[config.mk]
export PLATFORM = ihp-sg13g2
export DESIGN_NAME = fir_seq_ctrl_flat
export DESIGN_NICKNAME = d
export VERILOG_FILES = /design/src/rtl/fir_seq_if.sv /design/src/rtl/fir_seq_ctrl.sv /design/src/flat_wrapper.sv
export SDC_FILE = /design/constraint.sdc
export NUM_CORES = 2
export LEC_CHECK = 0
export ABC_AREA = 1
export CORE_AREA = 22 22 378 345
export CTS_BUF_LIST = sg13g2_buf_4
export DETAILED_ROUTE_END_ITERATION = 6
export DIE_AREA = 0 0 400 367
export DONT_BUFFER_PORTS = 1
export PLACE_DENSITY = 0.81
export SLEW_MARGIN = 5
export SYNTH_ARGS = -nofsm -noshare
export SYNTH_HDL_FRONTEND = slang
export SYNTH_SLANG_ARGS = --single-unit
export TNS_END_PERCENT = 5
[constraint.sdc]
create_clock -name clk -period 10.1 [get_ports clk]
set_input_delay 0.505 -clock clk [delete_from_list [all_inputs] [get_ports clk]]
set_output_delay 0.505 -clock clk [all_outputs]
set_load 0.02 [all_outputs]
[src/rtl/fir_seq_if.sv]
// Band-queue / coefficient-ROM / result bus for one equalizer band sequencer.
// Handshake: 'sequencing' acts as a valid with no ready. Every cycle it is high
// carries one sample pair, and the sequencer always accepts it. 'vld' and 'err'
// are single-cycle strobes to the downstream stage, which cannot stall them.
interface fir_seq_if #(
    parameter int ADDR_W = 10
);
    logic              sequencing;
    logic [15:0]       lft_smpl;
    logic [15:0]       rght_smpl;
    logic [ADDR_W-1:0] coeff_addr;
    logic [15:0]       coeff;
    logic [15:0]       lft_out;
    logic [15:0]       rght_out;
    logic              vld;
    logic              err;
    logic              busy;

    // Sequencer side
    modport slave (
        input  sequencing, lft_smpl, rght_smpl, coeff,
        output coeff_addr, lft_out, rght_out, vld, err, busy
    );

    // Queue / ROM / downstream side
    modport master (
        output sequencing, lft_smpl, rght_smpl, coeff,
        input  coeff_addr, lft_out, rght_out, vld, err, busy
    );
endinterface

[src/rtl/fir_seq_ctrl.sv]
// Tap sequencer and stereo MAC for one equalizer band.
// Walks the coefficient ROM in step with the incoming sample stream,
// accumulates sample*coeff per channel, and after the stream ends emits one
// saturated 16-bit result per channel (vld), or err if the run length was wrong.
module fir_seq_ctrl #(
    parameter int TAPS   = 1021,
    parameter int ADDR_W = 10,
    parameter int ACC_W  = 42
) (
    input  logic        clk,
    input  logic        rst_n,
    fir_seq_if.slave    bus,
    output logic [1:0]  dbg_state_o
);

    localparam logic [1:0] S_IDLE  = 2'd0;
    localparam logic [1:0] S_RUN   = 2'd1;
    localparam logic [1:0] S_DRAIN = 2'd2;
    localparam logic [1:0] S_DONE  = 2'd3;

    localparam logic [ADDR_W-1:0]       LAST_ADDR = ADDR_W'(TAPS - 1);
    localparam logic [ADDR_W:0]         RUN_LEN   = (ADDR_W + 1)'(TAPS);
    localparam logic signed [ACC_W-1:0] SAT_MAX   = ACC_W'(32767);
    localparam logic signed [ACC_W-1:0] SAT_MIN   = -SAT_MAX - 1;

    logic [1:0]         state_q, state_d;
    logic [ADDR_W-1:0]  addr_q, addr_d;
    logic [ADDR_W:0]    len_q, len_d;
    logic               drain_q, drain_d;

    // Stage A: captured samples; stage B: products
    logic               a_vld_q, a_first_q;
    logic signed [15:0] a_l_q, a_r_q;
    logic               b_vld_q, b_first_q;
    logic signed [31:0] b_l_q, b_r_q;
    logic signed [ACC_W-1:0] acc_l_q, acc_r_q;

    logic        vld_q, err_q, busy_q;
    logic [15:0] lft_q, rght_q;

    logic        take;
    logic        len_ok;
    logic signed [ACC_W-1:0] prod_l_ext, prod_r_ext;

    // A sample is consumed only while idle or running; DRAIN/DONE ignore the stream
    assign take   = bus.sequencing && ((state_q == S_IDLE) || (state_q == S_RUN));
    assign len_ok = (len_q == RUN_LEN);

    assign prod_l_ext = {{(ACC_W-32){b_l_q[31]}}, b_l_q};
    assign prod_r_ext = {{(ACC_W-32){b_r_q[31]}}, b_r_q};

    // Arithmetic shift down to Q15 and clamp to the signed 16-bit range
    function automatic logic [15:0] sat16(input logic signed [ACC_W-1:0] a);
        logic signed [ACC_W-1:0] s;
        s = a >>> 15;
        if (s > SAT_MAX)      sat16 = 16'h7FFF;
        else if (s < SAT_MIN) sat16 = 16'h8000;
        else                  sat16 = s[15:0];
    endfunction

    // Next-state logic: FSM, saturating tap address, saturating run length
    always_comb begin
        state_d = state_q;
        addr_d  = addr_q;
        len_d   = len_q;
        drain_d = drain_q;
        case (state_q)
            S_IDLE: begin
                if (bus.sequencing) begin
                    state_d = S_RUN;
                    len_d   = (ADDR_W + 1)'(1);
                    addr_d  = (addr_q == LAST_ADDR) ? addr_q : addr_q + 1'b1;
                end
            end
            S_RUN: begin
                if (bus.sequencing) begin
                    addr_d = (addr_q == LAST_ADDR) ? addr_q : addr_q + 1'b1;
                    len_d  = (&len_q) ? len_q : len_q + 1'b1;
                end else begin
                    state_d = S_DRAIN;
                    drain_d = 1'b0;
                end
            end
            S_DRAIN: begin
                drain_d = 1'b1;
                if (drain_q) state_d = S_DONE;
            end
            default: begin
                state_d = S_IDLE;
                addr_d  = '0;
            end
        endcase
    end

    // Control registers
    always_ff @(posedge clk or negedge rst_n) begin
        if (!rst_n) begin
            state_q <= S_IDLE;
            addr_q  <= '0;
            len_q   <= '0;
            drain_q <= 1'b0;
        end else begin
            state_q <= state_d;
            addr_q  <= addr_d;
            len_q   <= len_d;
            drain_q <= drain_d;
        end
    end

    // Two-stage multiply pipeline and accumulators; the first product loads the accumulator
    always_ff @(posedge clk or negedge rst_n) begin
        if (!rst_n) begin
            a_vld_q   <= 1'b0;
            a_first_q <= 1'b0;
            a_l_q     <= '0;
            a_r_q     <= '0;
            b_vld_q   <= 1'b0;
            b_first_q <= 1'b0;
            b_l_q     <= '0;
            b_r_q     <= '0;
            acc_l_q   <= '0;
            acc_r_q   <= '0;
        end else begin
            a_vld_q   <= take;
            a_first_q <= take && (state_q == S_IDLE);
            if (take) begin
                a_l_q <= $signed(bus.lft_smpl);
                a_r_q <= $signed(bus.rght_smpl);
            end
            b_vld_q   <= a_vld_q;
            b_first_q <= a_first_q;
            b_l_q     <= a_l_q * $signed(bus.coeff);
            b_r_q     <= a_r_q * $signed(bus.coeff);
            if (b_vld_q) begin
                acc_l_q <= (b_first_q ? '0 : acc_l_q) + prod_l_ext;
                acc_r_q <= (b_first_q ? '0 : acc_r_q) + prod_r_ext;
            end
        end
    end

    // Result registers and status strobes
    always_ff @(posedge clk or negedge rst_n) begin
        if (!rst_n) begin
            vld_q  <= 1'b0;
            err_q  <= 1'b0;
            busy_q <= 1'b0;
            lft_q  <= '0;
            rght_q <= '0;
        end else begin
            vld_q  <= (state_q == S_DONE) && len_ok;
            err_q  <= (state_q == S_DONE) && !len_ok;
            busy_q <= (state_d != S_IDLE) || (state_q == S_DONE);
            if ((state_q == S_DONE) && len_ok) begin
                lft_q  <= sat16(acc_l_q);
                rght_q <= sat16(acc_r_q);
            end
        end
    end

    assign bus.coeff_addr = addr_q;
    assign bus.lft_out    = lft_q;
    assign bus.rght_out   = rght_q;
    assign bus.vld        = vld_q;
    assign bus.err        = err_q;
    assign bus.busy       = busy_q;
    assign dbg_state_o    = state_q;

endmodule

[src/flat_wrapper.sv]
// flat-port wrapper written by rule: the top's interface ports become plain ports
module fir_seq_ctrl_flat 
#(
    parameter int TAPS   = 1021,
    parameter int ADDR_W = 10,
    parameter int ACC_W  = 42
)
  (clk, rst_n, dbg_state_o, bus_sequencing, bus_lft_smpl, bus_rght_smpl, bus_coeff, bus_coeff_addr, bus_lft_out, bus_rght_out, bus_vld, bus_err, bus_busy);
  fir_seq_if #(.ADDR_W(ADDR_W)) bus_i ();
  input  logic clk;
  input  logic rst_n;
  output logic [1:0] dbg_state_o;
  input wire logic [$bits(bus_i.sequencing)-1:0] bus_sequencing;
  input wire logic [$bits(bus_i.lft_smpl)-1:0] bus_lft_smpl;
  input wire logic [$bits(bus_i.rght_smpl)-1:0] bus_rght_smpl;
  input wire logic [$bits(bus_i.coeff)-1:0] bus_coeff;
  output wire logic [$bits(bus_i.coeff_addr)-1:0] bus_coeff_addr;
  output wire logic [$bits(bus_i.lft_out)-1:0] bus_lft_out;
  output wire logic [$bits(bus_i.rght_out)-1:0] bus_rght_out;
  output wire logic [$bits(bus_i.vld)-1:0] bus_vld;
  output wire logic [$bits(bus_i.err)-1:0] bus_err;
  output wire logic [$bits(bus_i.busy)-1:0] bus_busy;
  assign bus_i.sequencing = bus_sequencing;
  assign bus_i.lft_smpl = bus_lft_smpl;
  assign bus_i.rght_smpl = bus_rght_smpl;
  assign bus_i.coeff = bus_coeff;
  assign bus_coeff_addr = bus_i.coeff_addr;
  assign bus_lft_out = bus_i.lft_out;
  assign bus_rght_out = bus_i.rght_out;
  assign bus_vld = bus_i.vld;
  assign bus_err = bus_i.err;
  assign bus_busy = bus_i.busy;
  fir_seq_ctrl #(.TAPS(TAPS), .ADDR_W(ADDR_W), .ACC_W(ACC_W)) u_core (.clk(clk), .rst_n(rst_n), .bus(bus_i), .dbg_state_o(dbg_state_o));
endmodule
[ihp-sg13g2_excerpts/config.mk]
# From ihp-sg13g2/config.mk (excerpt)
# A value set with ?= is a default, which the design's own settings replace.
export DONT_USE_CELLS += \
sg13g2_lgcp_1 \
sg13g2_sighold \
sg13g2_slgcp_1 \
sg13g2_dfrbp_2
export IO_PLACER_V ?= Metal2
export IO_PLACER_H ?= Metal3
export MIN_ROUTING_LAYER    ?= Metal2
export MAX_ROUTING_LAYER    ?= Metal5
[ihp-sg13g2_excerpts/tech.lef]
# From ihp-sg13g2/lef/sg13g2_tech.lef (excerpt)
LAYER Metal2
  TYPE ROUTING ;
  DIRECTION VERTICAL ;
  PITCH 0.48 ;
  WIDTH 0.20 ;
END Metal2
LAYER Metal3
  TYPE ROUTING ;
  DIRECTION HORIZONTAL ;
  PITCH 0.42 ;
  WIDTH 0.20 ;
END Metal3
LAYER Metal4
  TYPE ROUTING ;
  DIRECTION VERTICAL ;
  PITCH 0.48 ;
  WIDTH 0.20 ;
END Metal4
LAYER Metal5
  TYPE ROUTING ;
  DIRECTION HORIZONTAL ;
  PITCH 0.42 ;
  WIDTH 0.20 ;
END Metal5
# From ihp-sg13g2/lef/sg13g2_stdcell.lef (excerpt)
SITE CoreSite
  CLASS CORE ;
  SIZE 0.48 BY 3.78 ;
END CoreSite
[ihp-sg13g2_excerpts/setRC.tcl]
# From ihp-sg13g2/setRC.tcl (excerpt)
# kohm/um and pF/um, for estimates until the routed wires are extracted.
set_layer_rc -layer Metal2 -resistance 2.53519E-03 -capacitance 1.69121E-04
set_layer_rc -layer Metal3 -resistance 1.54329E-03 -capacitance 1.82832E-04
set_layer_rc -layer Metal4 -resistance 6.31424E-04 -capacitance 1.66454E-04
set_layer_rc -layer Metal5 -resistance 6.84051E-04 -capacitance 8.57431E-05
set_wire_rc -signal -resistance 2.07259E-03 -capacitance 1.73072E-04
set_wire_rc -clock -resistance 2.48603E-03 -capacitance 1.44812E-04
[ihp-sg13g2_excerpts/cells.lib]
/* An excerpt, not the whole library; the values are those that the flow read. It holds, for a
   selection of cell families, the type with the most instances after synthesis. It also covers part
   of the worst setup path after layout. Some of that path's arcs have their delay table, with only
   the index points near the path's slews and loads. Of an arc's conditions, only those that set its
   delay on the path are kept. Other cells, attributes and tables are omitted. */
/* ihp-sg13g2/lib/sg13g2_stdcell_typ_1p20V_25C.lib */
library (sg13g2_stdcell_typ_1p20V_25C) {
  delay_model : table_lookup;
  capacitive_load_unit (1,pf);
  leakage_power_unit : "1pW";
  time_unit : "1ns";
  voltage_unit : "1V";
  input_threshold_pct_fall : 50;
  input_threshold_pct_rise : 50;
  nom_temperature : 25;
  nom_voltage : 1.2;
  output_threshold_pct_fall : 50;
  output_threshold_pct_rise : 50;
  slew_lower_threshold_pct_fall : 20;
  slew_lower_threshold_pct_rise : 20;
  slew_upper_threshold_pct_fall : 80;
  slew_upper_threshold_pct_rise : 80;
  operating_conditions (sg13g2_stdcell_typ_1p20V_25C) {
    process : 1;
    temperature : 25;
    voltage : 1.2;
  }
  lu_table_template (TIMING_DELAY_7x7ds1) {
    variable_1 : input_net_transition;
    variable_2 : total_output_net_capacitance;
  }
  cell (sg13g2_a21oi_1) {
    area : 9.072;
    cell_leakage_power : 114.477;
    pin (Y) {
      direction : "output";
      function : "!((A1*A2)+B1)";
      max_capacitance : 0.3;
    }
    pin (A1) {
      direction : "input";
      capacitance : 0.00301392;
    }
    pin (A2) {
      direction : "input";
      capacitance : 0.00304949;
    }
    pin (B1) {
      direction : "input";
      capacitance : 0.00287829;
    }
  }
  cell (sg13g2_buf_1) {
    area : 7.2576;
    pin (X) {
      direction : "output";
      function : "A";
      max_capacitance : 0.3;
      timing () {
        related_pin : "A";
        timing_sense : positive_unate;
        timing_type : combinational;
        cell_rise (TIMING_DELAY_7x7ds1) {
          index_1 ("0.0186, 0.0966, 0.174, 0.3294");
          index_2 ("0.039, 0.0648, 0.108, 0.18");
          values ( \
            "0.158891, 0.230819, 0.350969, 0.551218", \
            "0.192875, 0.26469, 0.385024, 0.585176", \
            "0.214343, 0.286279, 0.406452, 0.606907", \
            "0.246186, 0.317797, 0.437829, 0.63809" \
          );
        }
      }
    }
    pin (A) {
      direction : "input";
      capacitance : 0.00226339;
    }
  }
  cell (sg13g2_dfrbpq_1) {
    area : 48.9888;
    pin (Q) {
      direction : "output";
      function : "IQ";
      max_capacitance : 0.3;
      timing () {
        related_pin : "CLK";
        timing_sense : non_unate;
        timing_type : rising_edge;
        cell_rise (TIMING_DELAY_7x7ds1) {
          index_1 ("0.0186, 0.0966, 0.174");
          index_2 ("0.0234, 0.039");
          values ( \
            "0.221556, 0.264872", \
            "0.259702, 0.303134", \
            "0.28525, 0.328671" \
          );
        }
      }
    }
    pin (CLK) {
      direction : "input";
      capacitance : 0.00276968;
    }
    pin (D) {
      direction : "input";
      capacitance : 0.00141962;
    }
    pin (RESET_B) {
      direction : "input";
      capacitance : 0.00508666;
    }
    ff (IQ,IQN) {
      clear : "RESET_B'";
      clocked_on : "CLK";
      next_state : "D";
    }
  }
  cell (sg13g2_inv_1) {
    area : 5.4432;
    cell_leakage_power : 63.0032;
    pin (Y) {
      direction : "output";
      function : "!(A)";
      max_capacitance : 0.3;
    }
    pin (A) {
      direction : "input";
      capacitance : 0.00286745;
    }
  }
  cell (sg13g2_nand2_1) {
    area : 7.2576;
    cell_leakage_power : 81.2456;
    pin (Y) {
      direction : "output";
      function : "!(A*B)";
      max_capacitance : 0.3;
    }
    pin (A) {
      direction : "input";
      capacitance : 0.00288593;
    }
    pin (B) {
      direction : "input";
      capacitance : 0.00297812;
    }
  }
  cell (sg13g2_nand3_1) {
    area : 9.072;
    pin (Y) {
      direction : "output";
      function : "!(A*B*C)";
      max_capacitance : 0.3;
      timing () {
        related_pin : "C";
        timing_sense : negative_unate;
        timing_type : combinational;
        cell_fall (TIMING_DELAY_7x7ds1) {
          index_1 ("0.0966, 0.174");
          index_2 ("0.001, 0.0234");
          values ( \
            "0.0828929, 0.223763", \
            "0.099889, 0.250183" \
          );
        }
      }
    }
    pin (A) {
      direction : "input";
      capacitance : 0.00287977;
    }
    pin (B) {
      direction : "input";
      capacitance : 0.00300949;
    }
    pin (C) {
      direction : "input";
      capacitance : 0.00297917;
    }
  }
  cell (sg13g2_nor2_1) {
    area : 7.2576;
    cell_leakage_power : 82.9235;
    pin (Y) {
      direction : "output";
      function : "!(A+B)";
      max_capacitance : 0.3;
    }
    pin (A) {
      direction : "input";
      capacitance : 0.00304068;
    }
    pin (B) {
      direction : "input";
      capacitance : 0.00291906;
    }
  }
  cell (sg13g2_o21ai_1) {
    area : 9.072;
    pin (Y) {
      direction : "output";
      function : "!((A1+A2)*B1)";
      max_capacitance : 0.3;
      timing () {
        related_pin : "A2";
        timing_sense : negative_unate;
        timing_type : combinational;
        cell_rise (TIMING_DELAY_7x7ds1) {
          index_1 ("0.0186, 0.0966, 0.174");
          index_2 ("0.001, 0.0234");
          values ( \
            "0.0584838, 0.216364", \
            "0.0878974, 0.251992", \
            "0.108542, 0.286795" \
          );
        }
      }
    }
    pin (A1) {
      direction : "input";
      capacitance : 0.00337155;
    }
    pin (A2) {
      direction : "input";
      capacitance : 0.0033406;
    }
    pin (B1) {
      direction : "input";
      capacitance : 0.00320963;
    }
  }
  cell (sg13g2_xnor2_1) {
    area : 14.5152;
    cell_leakage_power : 194.767;
    pin (Y) {
      direction : "output";
      function : "!(A^B)";
      max_capacitance : 0.3;
    }
    pin (A) {
      direction : "input";
      capacitance : 0.00562179;
    }
    pin (B) {
      direction : "input";
      capacitance : 0.00508831;
    }
  }
  cell (sg13g2_xor2_1) {
    area : 14.5152;
    pin (X) {
      direction : "output";
      function : "(A^B)";
      max_capacitance : 0.3;
      timing () {
        related_pin : "B";
        timing_sense : positive_unate;
        timing_type : combinational;
        when : "!A";
        cell_rise (TIMING_DELAY_7x7ds1) {
          index_1 ("0.0966, 0.174");
          index_2 ("0.001, 0.0234, 0.039");
          values ( \
            "0.106176, 0.236836, 0.326459", \
            "0.127468, 0.258204, 0.347816" \
          );
        }
      }
    }
    pin (A) {
      direction : "input";
      capacitance : 0.00574527;
    }
    pin (B) {
      direction : "input";
      capacitance : 0.00513561;
    }
  }
}
== After elaboration in Yosys (flattened, before gate mapping) ==
Cells that the tools add are included.

* Flip-flop bits (word level): 243
* Bits of input ports: 51
* Output and inout bits: 47

* $add $sub $neg: 4
* Multipliers: 2
* Order comparisons: 4
* Equality and inequality tests: 11
* Multiplexer cells: 19
* Bitwise operators: 1
* Reduce and logical (&&, ||, !) cells: 16

{| class="wikitable"
|+ Operator list
! kind !! count
|-
| $add A42 B42 Y42 || 2
|-
| $mux W42 || 2
|-
| $mul A16 B16 Y32 || 2
|-
| $mux W16 || 4
|-
| $gt A27 B16 Y1 const B || 2
|-
| $lt A27 B16 Y1 const B || 2
|-
| $mux W11 || 3
|-
| $pmux W11 S2 || 1
|-
| $mux W10 || 2
|-
| $pmux W10 S2 || 1
|-
| $add A11 B1 Y11 const B || 1
|-
| $eq A11 B10 Y1 const B || 1
|-
| $reduce_and A11 Y1 || 1
|-
| $add A10 B1 Y10 const B || 1
|-
| $eq A10 B10 Y1 const B || 1
|-
| $ne A2 B2 Y1 const B || 5
|-
| $mux W2 || 3
|-
| $pmux W2 S3 || 1
|-
| $reduce_bool A2 Y1 || 3
|-
| $eq A2 B2 Y1 const B || 2
|-
| $logic_and A1 B1 Y1 || 4
|-
| $reduce_and A4 Y1 || 1
|-
| $reduce_and A3 Y1 || 1
|-
| $eq A2 B1 Y1 const B || 1
|-
| other kinds (9) || 10
|}

== Depth between registers and ports, before layout ==
* Depth after elaboration: 4
* Gate-level depth with buffers: 53
* Depth with buffers taken out: 51

== Worst setup path after synthesis ==
Ideal clock, no wire load.

* Path type: input port to flip-flop
* Start: input bus_coeff[6]
* End: register u_core.b_r_q[31]
* Setup time: 0.118 ns
* Data arrival time: 3.554 ns
* Required time: 9.982 ns
* Slack: 6.428 ns
* Stages: 36
* Path buffers: 4
* Path through: buf_16 buf_16 buf_16 buf_2 nand2_1 xor2_1 xnor2_1 xor2_1 xor2_1 xnor2_1 xnor2_1 xor2_1 xor2_1 xnor2_1 xor2_1 a21o_1 nand2b_2 nor2b_1 nand3_1 nand2_2 nand4_1 nand2_2 nand2_2 nand2_2 nand3_1 nand2_2 nand2_2 nand2_2 nand3_1 nand2_2 nand2_2 nand2_2 nand2_2 nand2_1 nand2_2 nand2_2

* Word-level cells in the longest chain between the ends: 1

{| class="wikitable"
|+ RTL lines
! element !! RTL line !! text
|-
| from (decl) || flat_wrapper.sv:16 || <nowiki>input wire logic [$bits(bus_i.coeff)-1:0] bus_coeff;</nowiki>
|-
| $mul A16 B16 Y32 || fir_seq_ctrl.sv:133 || <nowiki>b_r_q <= a_r_q * $signed(bus.coeff);</nowiki>
|-
| to (signal assigned) || fir_seq_ctrl.sv:133 ||
|-
| to (decl) || fir_seq_ctrl.sv:35 || <nowiki>logic signed [31:0] b_l_q, b_r_q;</nowiki>
|}

Every way passes these cells.
A chain may end at the register's enable or synchronous reset.

== Worst setup path in the final report ==
* Start: register u_core.a_r_q[3]
* End: register u_core.b_r_q[31]

* Word-level cells in the longest chain between the ends: 1

{| class="wikitable"
|+ RTL lines
! element !! RTL line !! text
|-
| from (decl) || fir_seq_ctrl.sv:33 || <nowiki>logic signed [15:0] a_l_q, a_r_q;</nowiki>
|-
| from (signal assigned) || fir_seq_ctrl.sv:128 || <nowiki>a_r_q <= $signed(bus.rght_smpl);</nowiki>
|-
| $mul A16 B16 Y32 || fir_seq_ctrl.sv:133 ||
|}

Every way passes these cells.

== Use of the excerpt's cells after synthesis ==
{| class="wikitable"
|+ Instances and area
! cell !! count !! area of all instances (um^2)
|-
| nand2_1 || 1014 || 7359.2
|-
| xnor2_1 || 627 || 9101.0
|-
| inv_1 || 581 || 3162.5
|-
| nor2_1 || 570 || 4136.8
|-
| xor2_1 || 477 || 6923.8
|-
| a21oi_1 || 470 || 4263.8
|-
| dfrbpq_1 || 243 || 11904.3
|-
| nand3_1 || 233 || 2113.8
|-
| o21ai_1 || 195 || 1769.0
|-
| buf_1 || 132 || 958.0
|-
| types not in the excerpt (27) || 1070 || 12608.9
|-
| all cells || 5612 || 64301.2
|}

== Worst setup path after layout, arc by arc ==
Loads are pin plus wire capacitance. Wire resistance can move a delay away from a plain table lookup.

* Path type: flip-flop to flip-flop
* Clock arrival at the launching flip-flop: 0.4975 ns

{| class="wikitable"
|+ Arcs
! cell !! timing arc !! transitions !! wire delay to the input (ns) !! input transition (ns) !! load capacitance (pF) !! cell delay (ns) !! arrival at the output (ns)
|-
| dfrbpq_1 || CLK to Q || rise to rise || 0.0000 || 0.0437 || 0.0289 || 0.2488 || 0.7464
|-
| buf_1 || A to X || rise to rise || 0.0008 || 0.1231 || 0.0674 || 0.2773 || 1.0245
|-
| buf_1 || A to X || rise to rise || 0.0039 || 0.2785 || 0.0438 || 0.2487 || 1.2771
|-
| nand2_1 || A to Y || rise to fall || 0.0006 || 0.1842 || 0.0131 || 0.1415 || 1.4191
|-
| o21ai_1 || A2 to Y || fall to rise || 0.0001 || 0.1121 || 0.0064 || 0.1326 || 1.5518
|-
| xnor2_1 || B to Y || rise to rise || 0.0001 || 0.1078 || 0.0097 || 0.1335 || 1.6854
|-
| xor2_1 || B to X || rise to rise || 0.0001 || 0.1156 || 0.0154 || 0.1954 || 1.8808
|-
| xor2_1 || B to X || rise to rise || 0.0001 || 0.1545 || 0.0124 || 0.1885 || 2.0694
|-
| nand2_2 || B to Y || rise to fall || 0.0001 || 0.1361 || 0.0160 || 0.1041 || 2.1736
|-
| nand3_1 || A to Y || fall to rise || 0.0002 || 0.0688 || 0.0184 || 0.1000 || 2.2738
|-
| nand3_1 || C to Y || rise to fall || 0.0001 || 0.1013 || 0.0108 || 0.1454 || 2.4194
|-
| nand3_1 || C to Y || fall to rise || 0.0001 || 0.1116 || 0.0152 || 0.1167 || 2.5362
|-
| (+18 left out) || - || - || - || - || - || - || -
|-
| nand3_1 || A to Y || rise to fall || 0.0001 || 0.0333 || 0.0068 || 0.0843 || 4.0212
|-
| nand2_2 || A to Y || fall to rise || 0.0000 || 0.0806 || 0.0120 || 0.0556 || 4.0769
|-
| nand2_2 || A to Y || rise to fall || 0.0001 || 0.0445 || 0.0062 || 0.0470 || 4.1239
|-
| nand2_2 || A to Y || fall to rise || 0.0001 || 0.0373 || 0.0061 || 0.0330 || 4.1569
|-
| nand3_1 || A to Y || rise to fall || 0.0000 || 0.0304 || 0.0068 || 0.0832 || 4.2402
|-
| nand2_2 || A to Y || fall to rise || 0.0000 || 0.0807 || 0.0126 || 0.0567 || 4.2970
|-
| nand2_2 || A to Y || rise to fall || 0.0001 || 0.0452 || 0.0102 || 0.0565 || 4.3536
|-
| nand2_2 || A to Y || fall to rise || 0.0001 || 0.0458 || 0.0095 || 0.0408 || 4.3944
|-
| nand2_2 || A to Y || rise to fall || 0.0000 || 0.0338 || 0.0070 || 0.0455 || 4.4400
|-
| nand2_1 || A to Y || fall to rise || 0.0000 || 0.0381 || 0.0068 || 0.0460 || 4.4861
|-
| nand2_2 || A to Y || rise to fall || 0.0001 || 0.0485 || 0.0066 || 0.0489 || 4.5350
|-
| nand2_2 || A to Y || fall to rise || 0.0000 || 0.0463 || 0.0030 || 0.0303 || 4.5654
|}

* Data arrival time: 4.5654 ns
* Required time: 10.4158 ns
* Slack: 5.8504 ns

==> reports/results.tsv <==
stage	metric	value	unit
sta	Min Hold Slack	0.1037	ns
sta	RSZ-0062 raised after global routing	no	
die	area of the die	146800	um2
logic_synthesis	Post-Syn Area	64300	um2
die	Die Wd	400	um
sta	Hold Fails Final Rpt	0	
sta	setup TNS	0	ns
logic_synthesis	Yosys reg bits	243	
global_route	gr ovfl total	0	
worst_setup_path	CP startpoint kind	flip-flop	
sta	slew of the pin with the lowest slew margin	0.5167	ns
global_route	first-pass GRT wire length	183.6	mm
logic_synthesis	Mapped Nets	5663	
run_status	outcome	finished clean	
hold_path	Hold Path Class	input pin to flip-flop	
worst_setup_path	worst path arrival time	4.57	ns
logic_synthesis	share of the yosys chip area belonging to registers	18.51	%
final_layout	nets@finish	5601	
cts	CTS tree	done	
global_route	vias in the first global route	31670	
sta	f_max	0.2353	GHz
final_layout	fraction of layout cells with a size suffix above 1	4.910	%
worst_setup_path	Reg2Reg Launch Point	u_core.a_r_q[3]$_DFFE_PN0P_	
sta	minimum clock period	4.250	ns
detailed_routing	Metal3 WL	52.53	mm
detailed_routing	drt drc	0	
logic_synthesis	Cells after Synth	5612	
worst_setup_path	critical path capture point type	flip-flop	
die	num ports	98	
sta	endpoints failing setup	0	
cts	clock sinks	243	
cts	Post-CTS Setup Inserts	0	
final_layout	commonest non-fill, non-tap cell in the layout	nand2_1	
cts	CTS max path bufs	3	
worst_setup_path	CP max-delay cell	buf_1	
worst_setup_path	Crit. Startpoint	u_core.a_r_q[3]$_DFFE_PN0P_	
final_layout	most frequent cells in the layout	1014 x nand2_1, 627 x xnor2_1, 597 x inv_1	
hold_path	worst hold start	bus_rght_smpl[15]	
die	initial core utilization	56.27	%
detailed_routing	Pre-antenna DRT Iters	5	
place	post-detail-place hpwl	92.15	mm
cts	clock root buffer	buf_4	
worst_setup_path	Crit path largest cell delay	0.28	ns
detailed_routing	routed vias	32180	
sta	Slew HR	79.39	%
detailed_routing	final WL	112.7	mm
logic_synthesis	syn_area_per_cell	11.46	um2
logic_synthesis	Synth warnings	1	
place	PortBufs	0	
logic_synthesis	library cells used by synthesis	37	
detailed_routing	Via density	5.767	
sta	crit share post-route	42.08	%
detailed_routing	Iter 0 DRT Violations	1575	
detailed_routing	DR WL Metal4	4.193	mm
worst_setup_path	CP Max Fanout	8	
hold_path	worst hold stages	2	
sta	Layout Skew	0.08979	ns
cts	Post-CTS Hold Buffers	0	
place	placer's final routability congestion estimate	0.4838	
cts	htree depth	3	
detailed_routing	final antenna-violating net count	0	
worst_setup_path	CP required	10.42	ns
detailed_routing	WL Metal2	55.90	mm
final_layout	Ant. Diodes	0	
worst_setup_path	most used cell, CP	nand2_2	
die	Rows	85	
die	chip height	367	um
cts	CTS buffer count	56	
sta	max-slew violation count	0	
global_route	largest net degree at the start of global routing	244	
cts	post-cts sizing count	0	
global_route	Global Route Usage Sum	9.918	%
cts	clock transition at the registers of the reported paths	0.05	ns
worst_setup_path	Setup Crit Path Kind	flip-flop to flip-flop	
sta	pins over their fanout limit	0	
global_route	initial antenna violation count	1	
worst_setup_path	worst reg-to-reg path cell count	41	
die	Core Region	114300	um2
final_layout	area grow syn2layout	-2.576	%
logic_synthesis	Top FF cell, synth	dfrbpq_1	
cts	worst skew pair latency	0.50	ns
die	tap cells	0	
flow_run	Max Cap Viol	0	
detailed_routing	drt wl/cell	20.20	um
==> cell families after synthesis <==
| group | share of synthesized area, % |
|---|---|
| compound gates | 12.70 |
| buf+inv | 10.98 |
| xor+xnor | 24.92 |
| mux | 0.7336 |
| flops | 18.51 |
| simple gates | 32.16 |
==> final cells by class <==
class	count	area, um2
Fill cell	6816	51630
Multi-Input combinational cell	4509	45340
Sequential cell	243	11900
Inverter	593	3282
Timing Repair Buffer	147	1067
Clock buffer	57	827.4
Clock inverter	31	225.0
==> per-stage QoR <==
step	setup WS [ns]	instances	util [%]	cell area, um2
2_1_floorplan	6.428	5612	-	64300
3_3_place_gp	5.938	5492	53.90	61590
3_5_place_dp	5.840	5492	53.90	61590
4_1_cts	5.852	5580	54.82	62650
5_1_grt	5.243	5580	54.82	62650
6_report	5.850	5580	54.82	62650
==> metal layers <==
metal,up-vias,share of wire [%],track usage (%)
Metal1,17510,-,-
Metal2,14040,50,22.86
Metal3,612,47,17.27
Metal4,16,3.7,0.06964
Metal5,-,0.084,0
==> state kept, by name, summed over array words and instances (netlist names), 2 cells and up <==
name and cells:
u_core.acc_l_q 42, u_core.acc_r_q 42, u_core.b_l_q 32, u_core.b_r_q 32, u_core.a_l_q 16, u_core.a_r_q 16
u_core.bus.lft_out 16, u_core.bus.rght_out 16, u_core.len_q 11, u_core.bus.coeff_addr 10, u_core.dbg_state_o 2
==> critical path, delay by kind of cell (launching register included) <==
kind / cells / cell delay, ns
compound gates: 1 / 0.13
xor+xnor: 4 / 0.66
buf+inv: 3 / 0.59
flops: 1 / 0.25
simple gates: 33 / 2.44
==> synth_stat cells, types with 11 or more instances <==
cell / n / area, um2
a21o_1: 132 / 1677
a21oi_1: 470 / 4264
a22oi_1: 30 / 325.5
and2_1: 142 / 1288
buf_1: 132 / 958.0
buf_16: 31 / 1406
buf_2: 58 / 526.2
buf_4: 22 / 319.3
buf_8: 24 / 566.1
dfrbpq_1: 243 / 11900
inv_1: 581 / 3162
mux2_1: 26 / 471.7
nand2_1: 1014 / 7359
nand2_2: 152 / 1655
nand2b_1: 155 / 1406
nand2b_2: 12 / 174.2
nand3_1: 233 / 2114
nand4_1: 15 / 163.3
nor2_1: 570 / 4137
nor2b_1: 127 / 1152
nor3_1: 73 / 662.3
o21ai_1: 195 / 1769
or2_1: 11 / 99.79
xnor2_1: 627 / 9101
xor2_1: 477 / 6924
==> final timing paths <==
| kind | slack, ns | end |
|---|---|---|
| worst max-delay path | 5.85 | u_core.b_r_q[31]$_DFF_PN0_ |
| worst min-delay path | 0.10 | u_core.a_r_q[15]$_DFFE_PN0P_ |
| worst max register to register | 5.85 | u_core.b_r_q[31]$_DFF_PN0_ |
| worst min register to register | 0.19 | u_core.b_first_q$_DFF_PN0_ |
| max in group asynchronous | 9.50 | u_core.acc_r_q[27]$_DFFE_PN0P_ |
| min in group asynchronous | 0.27 | u_core.acc_l_q[6]$_DFFE_PN0P_ |
Power is left out: the tool's default activity adds up to more than one toggle a clock period on the data nets, which glitch-free logic cannot reach.
